--- src/rtl/pp_pkg.sv ---
// Shared types, default frequency limits and the saturating step helpers
// used by the push-pull frequency controller.
package pp_pkg;

  typedef enum logic [1:0] {IDLE, STEP, HOLD, REPEAT} pp_state_e;

  localparam int unsigned FREQ_MIN_DEF  = 1000;
  localparam int unsigned FREQ_MAX_DEF  = 32767;
  localparam int unsigned FREQ_INIT_DEF = 15110;

  // 17-bit sum so a step near the top of the 16-bit range cannot wrap
  function automatic logic [15:0] freq_up(input logic [15:0] work,
                                          input logic [15:0] step,
                                          input logic [15:0] fmax);
    logic [16:0] sum;
    sum = {1'b0, work} + {1'b0, step};
    return (sum > {1'b0, fmax}) ? fmax : sum[15:0];
  endfunction

  // signed difference so a step below zero clamps instead of underflowing
  function automatic logic [15:0] freq_dn(input logic [15:0] work,
                                          input logic [15:0] step,
                                          input logic [15:0] fmin);
    logic signed [17:0] diff;
    diff = $signed({2'b00, work}) - $signed({2'b00, step});
    return (diff < $signed({2'b00, fmin})) ? fmin : diff[15:0];
  endfunction

endpackage

--- src/rtl/btn_debounce.sv ---
// Two-flop synchronizer followed by a debounce counter; the level output
// flips only after DEBOUNCE_CYC consecutive samples that disagree with it.
module btn_debounce #(
  parameter int unsigned DEBOUNCE_CYC = 250000
) (
  input  logic clk,
  input  logic rst_n,
  input  logic btn,
  output logic level
);

  localparam int unsigned     CW     = $clog2(DEBOUNCE_CYC + 1);
  localparam logic [CW-1:0]   CNT_TC = CW'(DEBOUNCE_CYC - 1);

  logic          sync1;
  logic          sync2;
  logic [CW-1:0] cnt;

  always_ff @(posedge clk or negedge rst_n) begin
    if (!rst_n) begin
      sync1 <= 1'b0;
      sync2 <= 1'b0;
      cnt   <= '0;
      level <= 1'b0;
    end else begin
      sync1 <= btn;
      sync2 <= sync1;
      if (sync2 != level) begin
        if (cnt == CNT_TC) begin
          level <= sync2;
          cnt   <= '0;
        end else begin
          cnt <= cnt + 1'b1;
        end
      end else begin
        cnt <= '0;
      end
    end
  end

endmodule

--- src/rtl/pp_freq_ctrl.sv ---
// Push-pull frequency controller: two debounced buttons step a saturating
// frequency word with auto-repeat, offered to the generator over valid/ready.
//   state  | meaning
//   IDLE   | no accepted press; waiting for a lone debounced rising edge
//   STEP   | apply one step (single cycle)
//   HOLD   | button held, counting down the auto-repeat delay
//   REPEAT | button held, stepping every REPEAT_RATE_CYC cycles
module pp_freq_ctrl
  import pp_pkg::*;
#(
  parameter int unsigned DEBOUNCE_CYC     = 250000,
  parameter int unsigned REPEAT_DELAY_CYC = 12500000,
  parameter int unsigned REPEAT_RATE_CYC  = 2500000,
  parameter int unsigned FREQ_MIN         = FREQ_MIN_DEF,
  parameter int unsigned FREQ_MAX         = FREQ_MAX_DEF,
  parameter int unsigned FREQ_STEP        = 100,
  parameter int unsigned FREQ_INIT        = FREQ_INIT_DEF
) (
  input  logic        clk,
  input  logic        rst_n,
  input  logic        BTN_freq_UP,
  input  logic        BTN_freq_DOWN,
  output logic [15:0] cfg_freq,
  output logic        cfg_valid,
  input  logic        cfg_ready,
  output logic        LED_limit
);

  localparam logic [31:0] DELAY_LD = 32'(REPEAT_DELAY_CYC - 2);
  localparam logic [31:0] RATE_LD  = 32'(REPEAT_RATE_CYC - 1);
  localparam logic [15:0] F_MIN    = 16'(FREQ_MIN);
  localparam logic [15:0] F_MAX    = 16'(FREQ_MAX);
  localparam logic [15:0] F_STEP   = 16'(FREQ_STEP);
  localparam logic [15:0] F_INIT   = 16'(FREQ_INIT);

  logic        up_lvl, dn_lvl, up_prev, dn_prev;
  logic        up_rise, dn_rise, held, both;
  logic        dir_up, dir_nxt, step_en;
  logic [31:0] tmr, tmr_nxt;
  logic [15:0] work;
  pp_state_e   state, state_nxt;

  btn_debounce #(.DEBOUNCE_CYC(DEBOUNCE_CYC)) u_db_up (
    .clk(clk), .rst_n(rst_n), .btn(BTN_freq_UP), .level(up_lvl)
  );

  btn_debounce #(.DEBOUNCE_CYC(DEBOUNCE_CYC)) u_db_dn (
    .clk(clk), .rst_n(rst_n), .btn(BTN_freq_DOWN), .level(dn_lvl)
  );

  assign up_rise = up_lvl & ~up_prev;
  assign dn_rise = dn_lvl & ~dn_prev;
  assign held    = dir_up ? up_lvl : dn_lvl;
  assign both    = up_lvl & dn_lvl;

  always_ff @(posedge clk or negedge rst_n) begin
    if (!rst_n) begin
      state   <= IDLE;
      tmr     <= '0;
      dir_up  <= 1'b0;
      up_prev <= 1'b0;
      dn_prev <= 1'b0;
    end else begin
      state   <= state_nxt;
      tmr     <= tmr_nxt;
      dir_up  <= dir_nxt;
      up_prev <= up_lvl;
      dn_prev <= dn_lvl;
    end
  end

  always_comb begin
    state_nxt = state;
    tmr_nxt   = tmr;
    dir_nxt   = dir_up;
    step_en   = 1'b0;
    case (state)
      IDLE: begin
        // a rise while the other button is down counts as a double press
        if (up_rise && !dn_lvl) begin
          state_nxt = STEP;
          dir_nxt   = 1'b1;
        end else if (dn_rise && !up_lvl) begin
          state_nxt = STEP;
          dir_nxt   = 1'b0;
        end
      end
      STEP: begin
        step_en   = 1'b1;
        tmr_nxt   = DELAY_LD;
        state_nxt = HOLD;
      end
      HOLD: begin
        if (!held || both) begin
          state_nxt = IDLE;
          tmr_nxt   = '0;
        end else if (tmr == '0) begin
          state_nxt = REPEAT;
        end else begin
          tmr_nxt = tmr - 1'b1;
        end
      end
      REPEAT: begin
        if (!held || both) begin
          state_nxt = IDLE;
          tmr_nxt   = '0;
        end else if (tmr == '0) begin
          step_en = 1'b1;
          tmr_nxt = RATE_LD;
        end else begin
          tmr_nxt = tmr - 1'b1;
        end
      end
      default: begin
        state_nxt = IDLE;
        tmr_nxt   = '0;
      end
    endcase
  end

  always_ff @(posedge clk or negedge rst_n) begin
    if (!rst_n) begin
      work      <= F_INIT;
      cfg_freq  <= F_INIT;
      cfg_valid <= 1'b1;
      LED_limit <= 1'b0;
    end else begin
      if (step_en) begin
        work <= dir_up ? freq_up(work, F_STEP, F_MAX) : freq_dn(work, F_STEP, F_MIN);
      end
      // a pending offer is held until accepted; later steps coalesce into one re-offer
      if (cfg_valid && cfg_ready) begin
        cfg_valid <= 1'b0;
      end else if (!cfg_valid && (work != cfg_freq)) begin
        cfg_freq  <= work;
        cfg_valid <= 1'b1;
      end
      LED_limit <= (work == F_MIN) || (work == F_MAX);
    end
  end

endmodule

--- config.mk ---
export PLATFORM = asap7
export DESIGN_NAME = pp_freq_ctrl
export DESIGN_NICKNAME = d
export VERILOG_FILES = /design/src/rtl/pp_pkg.sv /design/src/rtl/btn_debounce.sv /design/src/rtl/pp_freq_ctrl.sv
export SDC_FILE = /design/constraint.sdc
export NUM_CORES = 1
export LEC_CHECK = 0
export BUFFER_PORTS_ARGS = -buffer_cell BUFx3_ASAP7_75t_R
export CAP_MARGIN = 20
export CORE_MARGIN = 1
export CORE_UTILIZATION = 44
export CORNER = WC
export CTS_CLUSTER_DIAMETER = 40
export DETAILED_ROUTE_END_ITERATION = 8
export GPL_ROUTABILITY_DRIVEN = 0
export PLACE_DENSITY = 0.66
export SLEW_MARGIN = 20
export SYNTH_ARGS = -nofsm -noshare
export SYNTH_HDL_FRONTEND = slang
export SYNTH_HIERARCHICAL = 1
export SYNTH_MINIMUM_KEEP_SIZE = 0
export SYNTH_SLANG_ARGS = --single-unit
export TNS_END_PERCENT = 100
--- constraint.sdc ---
# times in ps, capacitances in fF
create_clock -name clk -period 680 [get_ports clk]
set_clock_uncertainty 15 [all_clocks]
set_input_delay 136 -clock clk [delete_from_list [all_inputs] [get_ports clk]]
set_output_delay 136 -clock clk [all_outputs]
set_load 2 [all_outputs]
==> flow_summary.json, run 1 <==
{
  "status": "finished clean",
  "m4_usage": 0.0205,
  "regToRegStartpoint": "tmr[1]",
  "holdPathStages": 2,
  "ys_types": 43,
  "yosysWarnings": 34,
  "rsz0062_at_grt": "false",
  "fin_crit_ps": 624,
  "die_area_um2": 293,
  "worst_setup_path_end_kind": "register",
  "whs_endpoint": "u_db_dn/sync1",
  "grt_pass1_wl_mm": 3.13,
  "die_w_um": 17.1,
  "power.density_nw_per_um2": 2390,
  "hold_viol_final": 0,
  "grt_usage": 0.0794,
  "ir_drop_v": 0.00101,
  "timing.fmax_mhz": 1600,
  "finalSetupViolations": 0,
  "drc": 0,
  "required_ps": 750,
  "worst-endpoint-arrival_ps": 694,
  "synthTopCellsByArea": "DFFASRHQNx1, NAND2x1, AND3x1",
  "dp_slack_ps": 81.7,
  "pin_count": 23,
  "grt_start_max_net_pins": 62,
  "synth_area_um2": 101,
  "postSynthAreaPerCell_um2": 0.143,
  "clock_latency_ps": 124,
  "n_antenna_cell": 0,
  "initial_core_util": 0.449,
  "wl_per_cell_um": 1.98,
  "maxCapViolations": 0,
  "start_kind": "register",
  "maxSlewViolCount": 0,
  "die_h_um": 17.1,
  "ys.flop_type": "DFFASRHQNx1",
  "slew_headroom": 0.314,
  "synthCells": 702,
  "critical_path_class": "register to register",
  "busiest_layer": "M2",
  "cts_buffers": 17,
  "dr.pass1.iters": 5,
  "drtAntennaViolNets": 0,
  "first_iter_violations": 170,
  "r2r_slack_ps": 56,
  "grt_use_m3": 0.165,
  "seq_area_frac_synth": 0.426,
  "avgViaCountPerCell": 7.40,
  "core-area_um2": 224,
  "synthTopCellsByCount": "DFFASRHQNx1, INVx1, NAND2x1",
  "worst_hold_startpoint": "BTN_freq_DOWN",
  "hp-class": "primary input to register",
  "reg2reg_depth": 8,
  "area_growth_pct": 13.3,
  "fin_ws_ps": 56.0,
  "cts_tree": "done",
  "dp_hpwl_mm": 1.36,
  "utilization": 0.509,
  "dp.cells": 924,
  "ys_ff_latch": 113,
  "instances_no_fill": 958,
  "synth_top_area_share": 0.426,
  "cts_max_level": 4,
  "p_total_w": 0.000272,
  "wirelength_mm": 1.90,
  "num_rows": 55,
  "worst-path-max-fanout": 21,
  "m2_usage": 0.181,
  "synth.most_common_cell": "DFFASRHQNx1",
  "yosysTopAreaCell": "DFFASRHQNx1",
  "grt_pass1_vias": 6556,
  "io_buffers": 22,
  "clk_path_buf_depth": 2,
  "period_share": 0.918,
  "max_slew.worst_pin.slew_ps": 219,
  "finalSetupTns_ps": 0,
  "numClockSinks": 113,
  "gr-total-overflow": 0,
  "r2r_end": "tmr[4]",
  "post_cts_resized": 0,
  "drive_above_1_share": 0.275,
  "async_flop_share": 1.00,
  "final_nets": 840,
  "vias": 7091,
  "clock-root-buffer": "BUFx4",
  "clk_pin_slew_ps": 22,
  "p_leak_nw": 1420
}
-- worst max-delay path: stages, from the launching register on --
cell         delay, ps
DFFASRHQNx1        111
AND3x1              79
AND3x1              56
AND4x1              75
AND3x1              54
NOR2x1              54
BUFx6f              66
AO21x1              45
AOI22x1             23
-- cell usage in the layout, fill, tap and decap left out, drive strengths merged, types with 4 or more instances in the layout --
cell type and n:
DFFASRHQN 113, TIEHI 113, INV 83, BUF 65
NAND2 62, AND3 55, OA21 42, AO21 36
AND2 34, OR3 33, OAI21 30, XOR2 19
OR4 19, AOI22 18, AND4 15, OA211 15
AOI21 15, OR5 14, OR2 12, NOR2 10
AO31 7, XNOR2 7, AND5 4, OAI22 4
AO22 4, NOR3 4
-- registers in the layout, indices dropped and copies added, names as in the netlist, 2 cells and up --
signal	cells
tmr	32
u_db_dn/cnt	18
u_db_up/cnt	18
cfg_freq	16
work	16
state	2
-- power by group --
part	internal [W]	leakage (nW)	total, W	switching, W
logic	0.00000227	1110	0.0000113	0.00000793
registers	0.0000865	207	0.0000879	0.00000120
clock network	0.0000985	98.7	0.000172	0.0000738
total	0.000187	1420	0.000272	0.0000830
-- cell type report --
| type | count | area, um^2 |
|---|---|---|
| clock inverter | 13 | 1.27 |
| tap | 110 | 3.21 |
| multi-input combinational | 474 | 51.1 |
| timing repair buffer | 46 | 3.78 |
| sequential | 113 | 42.8 |
| fill | 1118 | 110 |
| tie | 113 | 4.94 |
| clock buffer | 19 | 3.75 |
| inverter | 70 | 3.06 |
-- through the flow --
stage,hold slack (ps),area (um^2)
2_1_floorplan,52.2,105
3_3_place_gp,53.6,109
3_5_place_dp,53.6,109
4_1_cts,15.3,114
5_1_grt,13.6,114
6_report,22.9,114
-- timing repair --
item                                   4_1_cts  5_1_grt
endpoints found under the hold margin        2        0
hold buffers                                 2        0
setup buffers                                0        0
-- worst max-delay path by stage --
stage	startpoint	to	slack, ps
after floorplan	work[4]	work[12]	114
after global placement	work[4]	work[10]	86
after detailed placement	work[4]	work[10]	82
after CTS	tmr[1]	tmr[4]	72
after global routing	tmr[1]	tmr[4]	54
final	tmr[1]	tmr[4]	56
-- metal layers --
layer | share of wire | routed length, um
M5 | 0.020 | 38
M3 | 0.52 | 992
M6 | 0 | 0
M2 | 0.38 | 724
M7 | 0 | 0
M4 | 0.074 | 140
-- logic make-up (layout without fill, tap and decap cells) --
logic type / Yosys count / in the layout / synth area share
AO/OA/AOI/OAI: 186 / 186 / 0.221
flip-flops: 113 / 113 / 0.426
AND/OR/NAND/NOR: 262 / 262 / 0.245
XOR/XNOR: 26 / 26 / 0.0415
other: 3 / 113 / 0.00131
buffers and inverters: 112 / 148 / 0.0645
(Power assumes the default switching activity.)
==> inputs of run 2 (changes only) <==
==> constraint.sdc (replaced) <==
# times in ps, capacitances in fF
create_clock -name clk -period 680 [get_ports clk]
set_clock_uncertainty 15 [all_clocks]
set_input_delay 102 -clock clk [delete_from_list [all_inputs] [get_ports clk]]
set_output_delay 102 -clock clk [all_outputs]
set_load 2 [all_outputs]
==> flow_summary.json, run 2 (synthesis results as in run 1) <==
{
  "path_cells": "AND3x1 -> AND3x1 -> AND4x1 -> AND3x1 -> NOR2x1 -> BUFx6f -> AO21x1 -> AOI22x1",
  "grt_pass1_vias": 6477,
  "initial_core_util": 0.449,
  "power.density_nw_per_um2": 2430,
  "die_area_um2": 293,
  "rsz0062_at_grt": "false",
  "area_growth_pct": 13.7,
  "die_h_um": 17.1,
  "required_ps": 750,
  "cts_tree": "done",
  "pin_count": 23,
  "io_buffers": 22,
  "vias": 7030,
  "slew_headroom": 0.292,
  "critical_path_class": "register to register",
  "numClockSinks": 113,
  "crit_slowest_cell": "DFFASRHQNx1",
  "dp_hpwl_mm": 1.35,
  "max_slew.worst_pin.slew_ps": 227,
  "die_w_um": 17.1,
  "switchingPower_w": 0.0000696,
  "p_total_w": 0.000277,
  "wirelength_mm": 1.87,
  "wl_m2_um": 710,
  "core-area_um2": 224,
  "grt_usage": 0.0777,
  "grt_use_m3": 0.159,
  "clock_latency_ps": 123,
  "fin_ws_ps": 66.3,
  "clk_path_buf_depth": 2,
  "start_kind": "register",
  "timing.fmax_mhz": 1630,
  "worst-path-max-fanout": 21,
  "avgViaCountPerCell": 7.34,
  "m4_usage": 0.0227,
  "hold_buffers": 6,
  "num_rows": 55,
  "m2_usage": 0.183,
  "instances_no_fill": 958,
  "postCtsSetupBuffers": 0,
  "cp_common_cell": "AND3x1",
  "gr-total-overflow": 0,
  "r2r_slack_ps": 66,
  "worst-endpoint-arrival_ps": 684,
  "cts_max_level": 4,
  "path_buf_inv": 1,
  "regMostFlops": "tmr",
  "hold_viol_final": 0,
  "busiest_layer": "M2",
  "ir_drop_v": 0.00125,
  "cts_buffers": 17,
  "clock-root-buffer": "BUFx4",
  "n_antenna_cell": 0,
  "clk_pin_slew_ps": 20,
  "maxSlewViolCount": 0,
  "wl_m3_um": 982,
  "r2r_end": "tmr[4]",
  "reg2reg_depth": 8,
  "status": "finished clean",
  "hp-class": "primary input to asynchronous set/reset pin",
  "first_iter_violations": 204,
  "post_cts_resized": 0,
  "finalSetupTns_ps": 0,
  "worst_setup_path_end_kind": "register",
  "drc": 0,
  "p_int_w": 0.000206,
  "p_clk_frac": 0.640,
  "fin_crit_ps": 614,
  "drive_above_1_share": 0.275,
  "regToRegStartpoint": "tmr[1]",
  "final_cell_mix": "DFFASRHQNx1, TIEHIx1, INVx1",
  "dp.cells": 924,
  "slowest_delay_ps": 109,
  "grt_start_max_net_pins": 61,
  "comb_power_share": 0.042,
  "wl_m4_um": 149,
  "seqPwrFrac": 0.318,
  "switching_share": 0.251,
  "finalSetupViolations": 0,
  "p_leak_nw": 1430,
  "final_nets": 844,
  "cp_num_cells": 8,
  "dr.pass1.iters": 4,
  "cp_top_family": "simple AND/OR/NAND/NOR gates",
  "wl_per_cell_um": 1.95,
  "largest_registers": "tmr: 32 flops, u_db_dn/cnt: 18 flops, u_db_up/cnt: 18 flops",
  "dp_slack_ps": 78.6,
  "grt_pass1_wl_mm": 3.09,
  "drtAntennaViolNets": 0,
  "period_share": 0.903,
  "maxCapViolations": 0,
  "largest_reg_flops": 32
}
[run 2: cell count changes in the layout (fill, tap and decap cells not counted)]
cell and delta:
INVx4 -2, BUFx10 +5, INVx6 -3, BUFx2 +6, INVx5 -5, INVx3 -1
[run 2: final cells by class]
class / count / area, um^2
Fill cell: 1130 / 109
Multi-Input combinational cell: 474 / 51.1
Sequential cell: 113 / 42.8
Tie cell: 113 / 4.94
Clock buffer: 26 / 4.91
Timing Repair Buffer: 50 / 4.07
Tap cell: 110 / 3.21
Inverter: 70 / 3.06
Clock inverter: 2 / 0.160
[run 2: how the worst max path moves through the flow]
stage	start	to	slack, ps
2_1_floorplan	work[4]	work[12]	114
3_3_place_gp	work[4]	work[10]	86
3_5_place_dp	tmr[1]	tmr[15]	79
4_1_cts	tmr[1]	tmr[15]	74
5_1_grt	tmr[1]	tmr[4]	49
6_report	tmr[1]	tmr[4]	66
[run 2: per-layer routing]
metal  vias up  part of all wire
M7           -                 0
M6           0                 0
M5           0             0.015
M4          35             0.080
M3         361              0.53
M2        4001              0.38
M1        2633                 -
[run 2: metrics by stage]
step / cell area [um^2] / hold slack (ps) / utilization
2_1_floorplan: 105 / 44.2 / -
3_3_place_gp: 109 / 54.0 / 0.486
3_5_place_dp: 109 / 53.8 / 0.486
4_1_cts: 114 / 11.8 / 0.511
5_1_grt: 114 / 8.20 / 0.511
6_report: 114 / 14.2 / 0.511
[run 2: power groups by stage]
stage / registers, W / clock network [W] / logic (W)
after global routing: 0.0000880 / 0.000185 / 0.0000126
final: 0.0000880 / 0.000177 / 0.0000116
after global placement: 0.0000899 / 0 / 0.0000109
after CTS: 0.0000880 / 0.000180 / 0.0000115
after floorplan: 0.0000898 / 0 / 0.00000704
after detailed placement: 0.0000900 / 0 / 0.0000110
==> inputs of run 3 (changes only) <==
--- a/config.mk
+++ b/config.mk
@@ -7,13 +7,15 @@
 export LEC_CHECK = 0
 export BUFFER_PORTS_ARGS = -buffer_cell BUFx3_ASAP7_75t_R
 export CAP_MARGIN = 20
+export CELL_PAD_IN_SITES_DETAIL_PLACEMENT = 0
+export CELL_PAD_IN_SITES_GLOBAL_PLACEMENT = 1
 export CORE_MARGIN = 1
 export CORE_UTILIZATION = 44
 export CORNER = WC
 export CTS_CLUSTER_DIAMETER = 40
 export DETAILED_ROUTE_END_ITERATION = 8
 export GPL_ROUTABILITY_DRIVEN = 0
-export PLACE_DENSITY = 0.66
+export PLACE_DENSITY = 0.76
 export SLEW_MARGIN = 20
 export SYNTH_ARGS = -nofsm -noshare
 export SYNTH_HDL_FRONTEND = slang
==> constraint.sdc (replaced) <==
# times in ps, capacitances in fF
create_clock -name clk -period 680 [get_ports clk]
set_clock_uncertainty 15 [all_clocks]
set_input_delay 102 -clock clk [delete_from_list [all_inputs] [get_ports clk]]
set_output_delay 102 -clock clk [all_outputs]
set_load 5 [all_outputs]
==> flow_summary.json, run 3 (synthesis results as in run 1) <==
{
  "maxSlewViolCount": 0,
  "timing.fmax_mhz": 1620,
  "die_w_um": 17.1,
  "cts_buffers": 17,
  "maxCapViolations": 0,
  "wirelength_mm": 1.91,
  "drc": 0,
  "max_slew.worst_pin.slew_ps": 217,
  "gr-total-overflow": 0,
  "clk_pin_slew_ps": 20,
  "rsz0062_at_grt": "false",
  "grt_pass1_vias": 6417,
  "critical_path_class": "register to register",
  "die_area_um2": 293,
  "postCtsSetupBuffers": 0,
  "p_leak_nw": 1420,
  "drtAntennaViolNets": 0,
  "path_cells": "AND4x1 -> OA211x2 -> XOR2x2 -> OA211x2 -> OR3x2 -> OA211x2 -> AOI211x1",
  "clock-root-buffer": "BUFx4",
  "finalSetupTns_ps": 0,
  "num_rows": 55,
  "fin_crit_ps": 616,
  "core-area_um2": 224,
  "crit_slowest_cell": "DFFASRHQNx1",
  "slowest_delay_ps": 134,
  "hold_viol_final": 0,
  "power.density_nw_per_um2": 2430,
  "area_growth_pct": 13.5,
  "dp_hpwl_mm": 1.34,
  "worst_setup_path_end_kind": "register",
  "vias": 7059,
  "post_cts_resized": 0,
  "final_nets": 841,
  "io_buffers": 22,
  "drive_above_1_share": 0.273,
  "final_cell_mix": "DFFASRHQNx1, TIEHIx1, INVx1",
  "die_h_um": 17.1,
  "largest_reg_flops": 32,
  "grt_start_max_net_pins": 59,
  "grt_usage": 0.0798,
  "instances_no_fill": 956,
  "regMostFlops": "tmr",
  "first_iter_violations": 198,
  "n_antenna_cell": 0,
  "initial_core_util": 0.449,
  "grt_pass1_wl_mm": 3.15,
  "largest_registers": "tmr: 32 flops, u_db_dn/cnt: 18 flops, u_db_up/cnt: 18 flops",
  "dp.cells": 921,
  "slew_headroom": 0.321,
  "avgViaCountPerCell": 7.38,
  "start_kind": "register",
  "status": "finished clean",
  "hp-class": "primary input to register",
  "worst-endpoint-arrival_ps": 684,
  "hold_buffers": 6,
  "wl_per_cell_um": 2.00,
  "period_share": 0.905,
  "cts_tree": "done",
  "cts_max_level": 4,
  "finalSetupViolations": 0,
  "clock_latency_ps": 122,
  "worst-path-max-fanout": 16,
  "ir_drop_v": 0.00105,
  "pin_count": 23,
  "cp_common_cell": "OA211x2",
  "dr.pass1.iters": 4,
  "required_ps": 749,
  "numClockSinks": 113,
  "clk_path_buf_depth": 2
}
run 3: changes by cell type in the layout (fill, tap and decap cells not counted), sizes merged:
cell	before	now
BUF	76	74
run 3: area by class of cell:
class / count / area (um^2)
clock buffer: 27 / 4.93
clock inverter: 2 / 0.175
fill: 1153 / 110
inverter: 70 / 3.06
multi-input combinational: 474 / 51.1
sequential: 113 / 42.8
tap: 110 / 3.21
tie: 113 / 4.94
timing repair buffer: 47 / 3.86
run 3: metrics by stage:
step	power [W]	cell area, um^2	util	hold WS [ps]	setup slack, ps
after global placement	0.000101	109	0.485	53.6	85.5
after floorplan	0.0000968	105	-	44.2	114
after global routing	0.000286	114	0.510	9.03	57.9
after detailed placement	0.000101	109	0.485	53.4	78.4
final	0.000277	114	0.510	16.4	64.4
after CTS	0.000280	114	0.510	12.1	76.0
run 3: final timing paths:
path	start	to	slack (ps)	cells after the start
worst max-delay path	work[3]	work[10]	64	7
worst min-delay path	BTN_freq_UP	u_db_up/sync1	16	3
worst max register to register	work[3]	work[10]	64	7
worst min register to register	u_db_dn/sync1	u_db_dn/sync2	51	1
max in group asynchronous	rst_n	u_db_dn/cnt[8]	463	3
min in group asynchronous	rst_n	tmr[16]	21	2
run 3: where the power goes:
part	switching, W	internal, W	leakage, nW
Sequential	0.00000127	0.0000866	207
Clock	0.0000613	0.000116	102
Combinational	0.00000807	0.00000258	1110
Total	0.0000706	0.000205	1420
run 3: worst max-delay path: cells and delay by family, from the launching register on:
kind | cells | cell delay (ps)
AOI/OAI and AO/OA | 4 | 206
xor gates and xnor gates | 1 | 40
DFF | 1 | 134
and+or+nand+nor | 2 | 182
run 3: per-layer routing:
layer	wire [um]	up-vias	GRT usage
M4	110	41	0.0157
M6	0	0	0
M1	-	2628	-
M3	989	315	0.162
M7	0	-	0
M5	31	0	0.0180
M2	778	4075	0.194
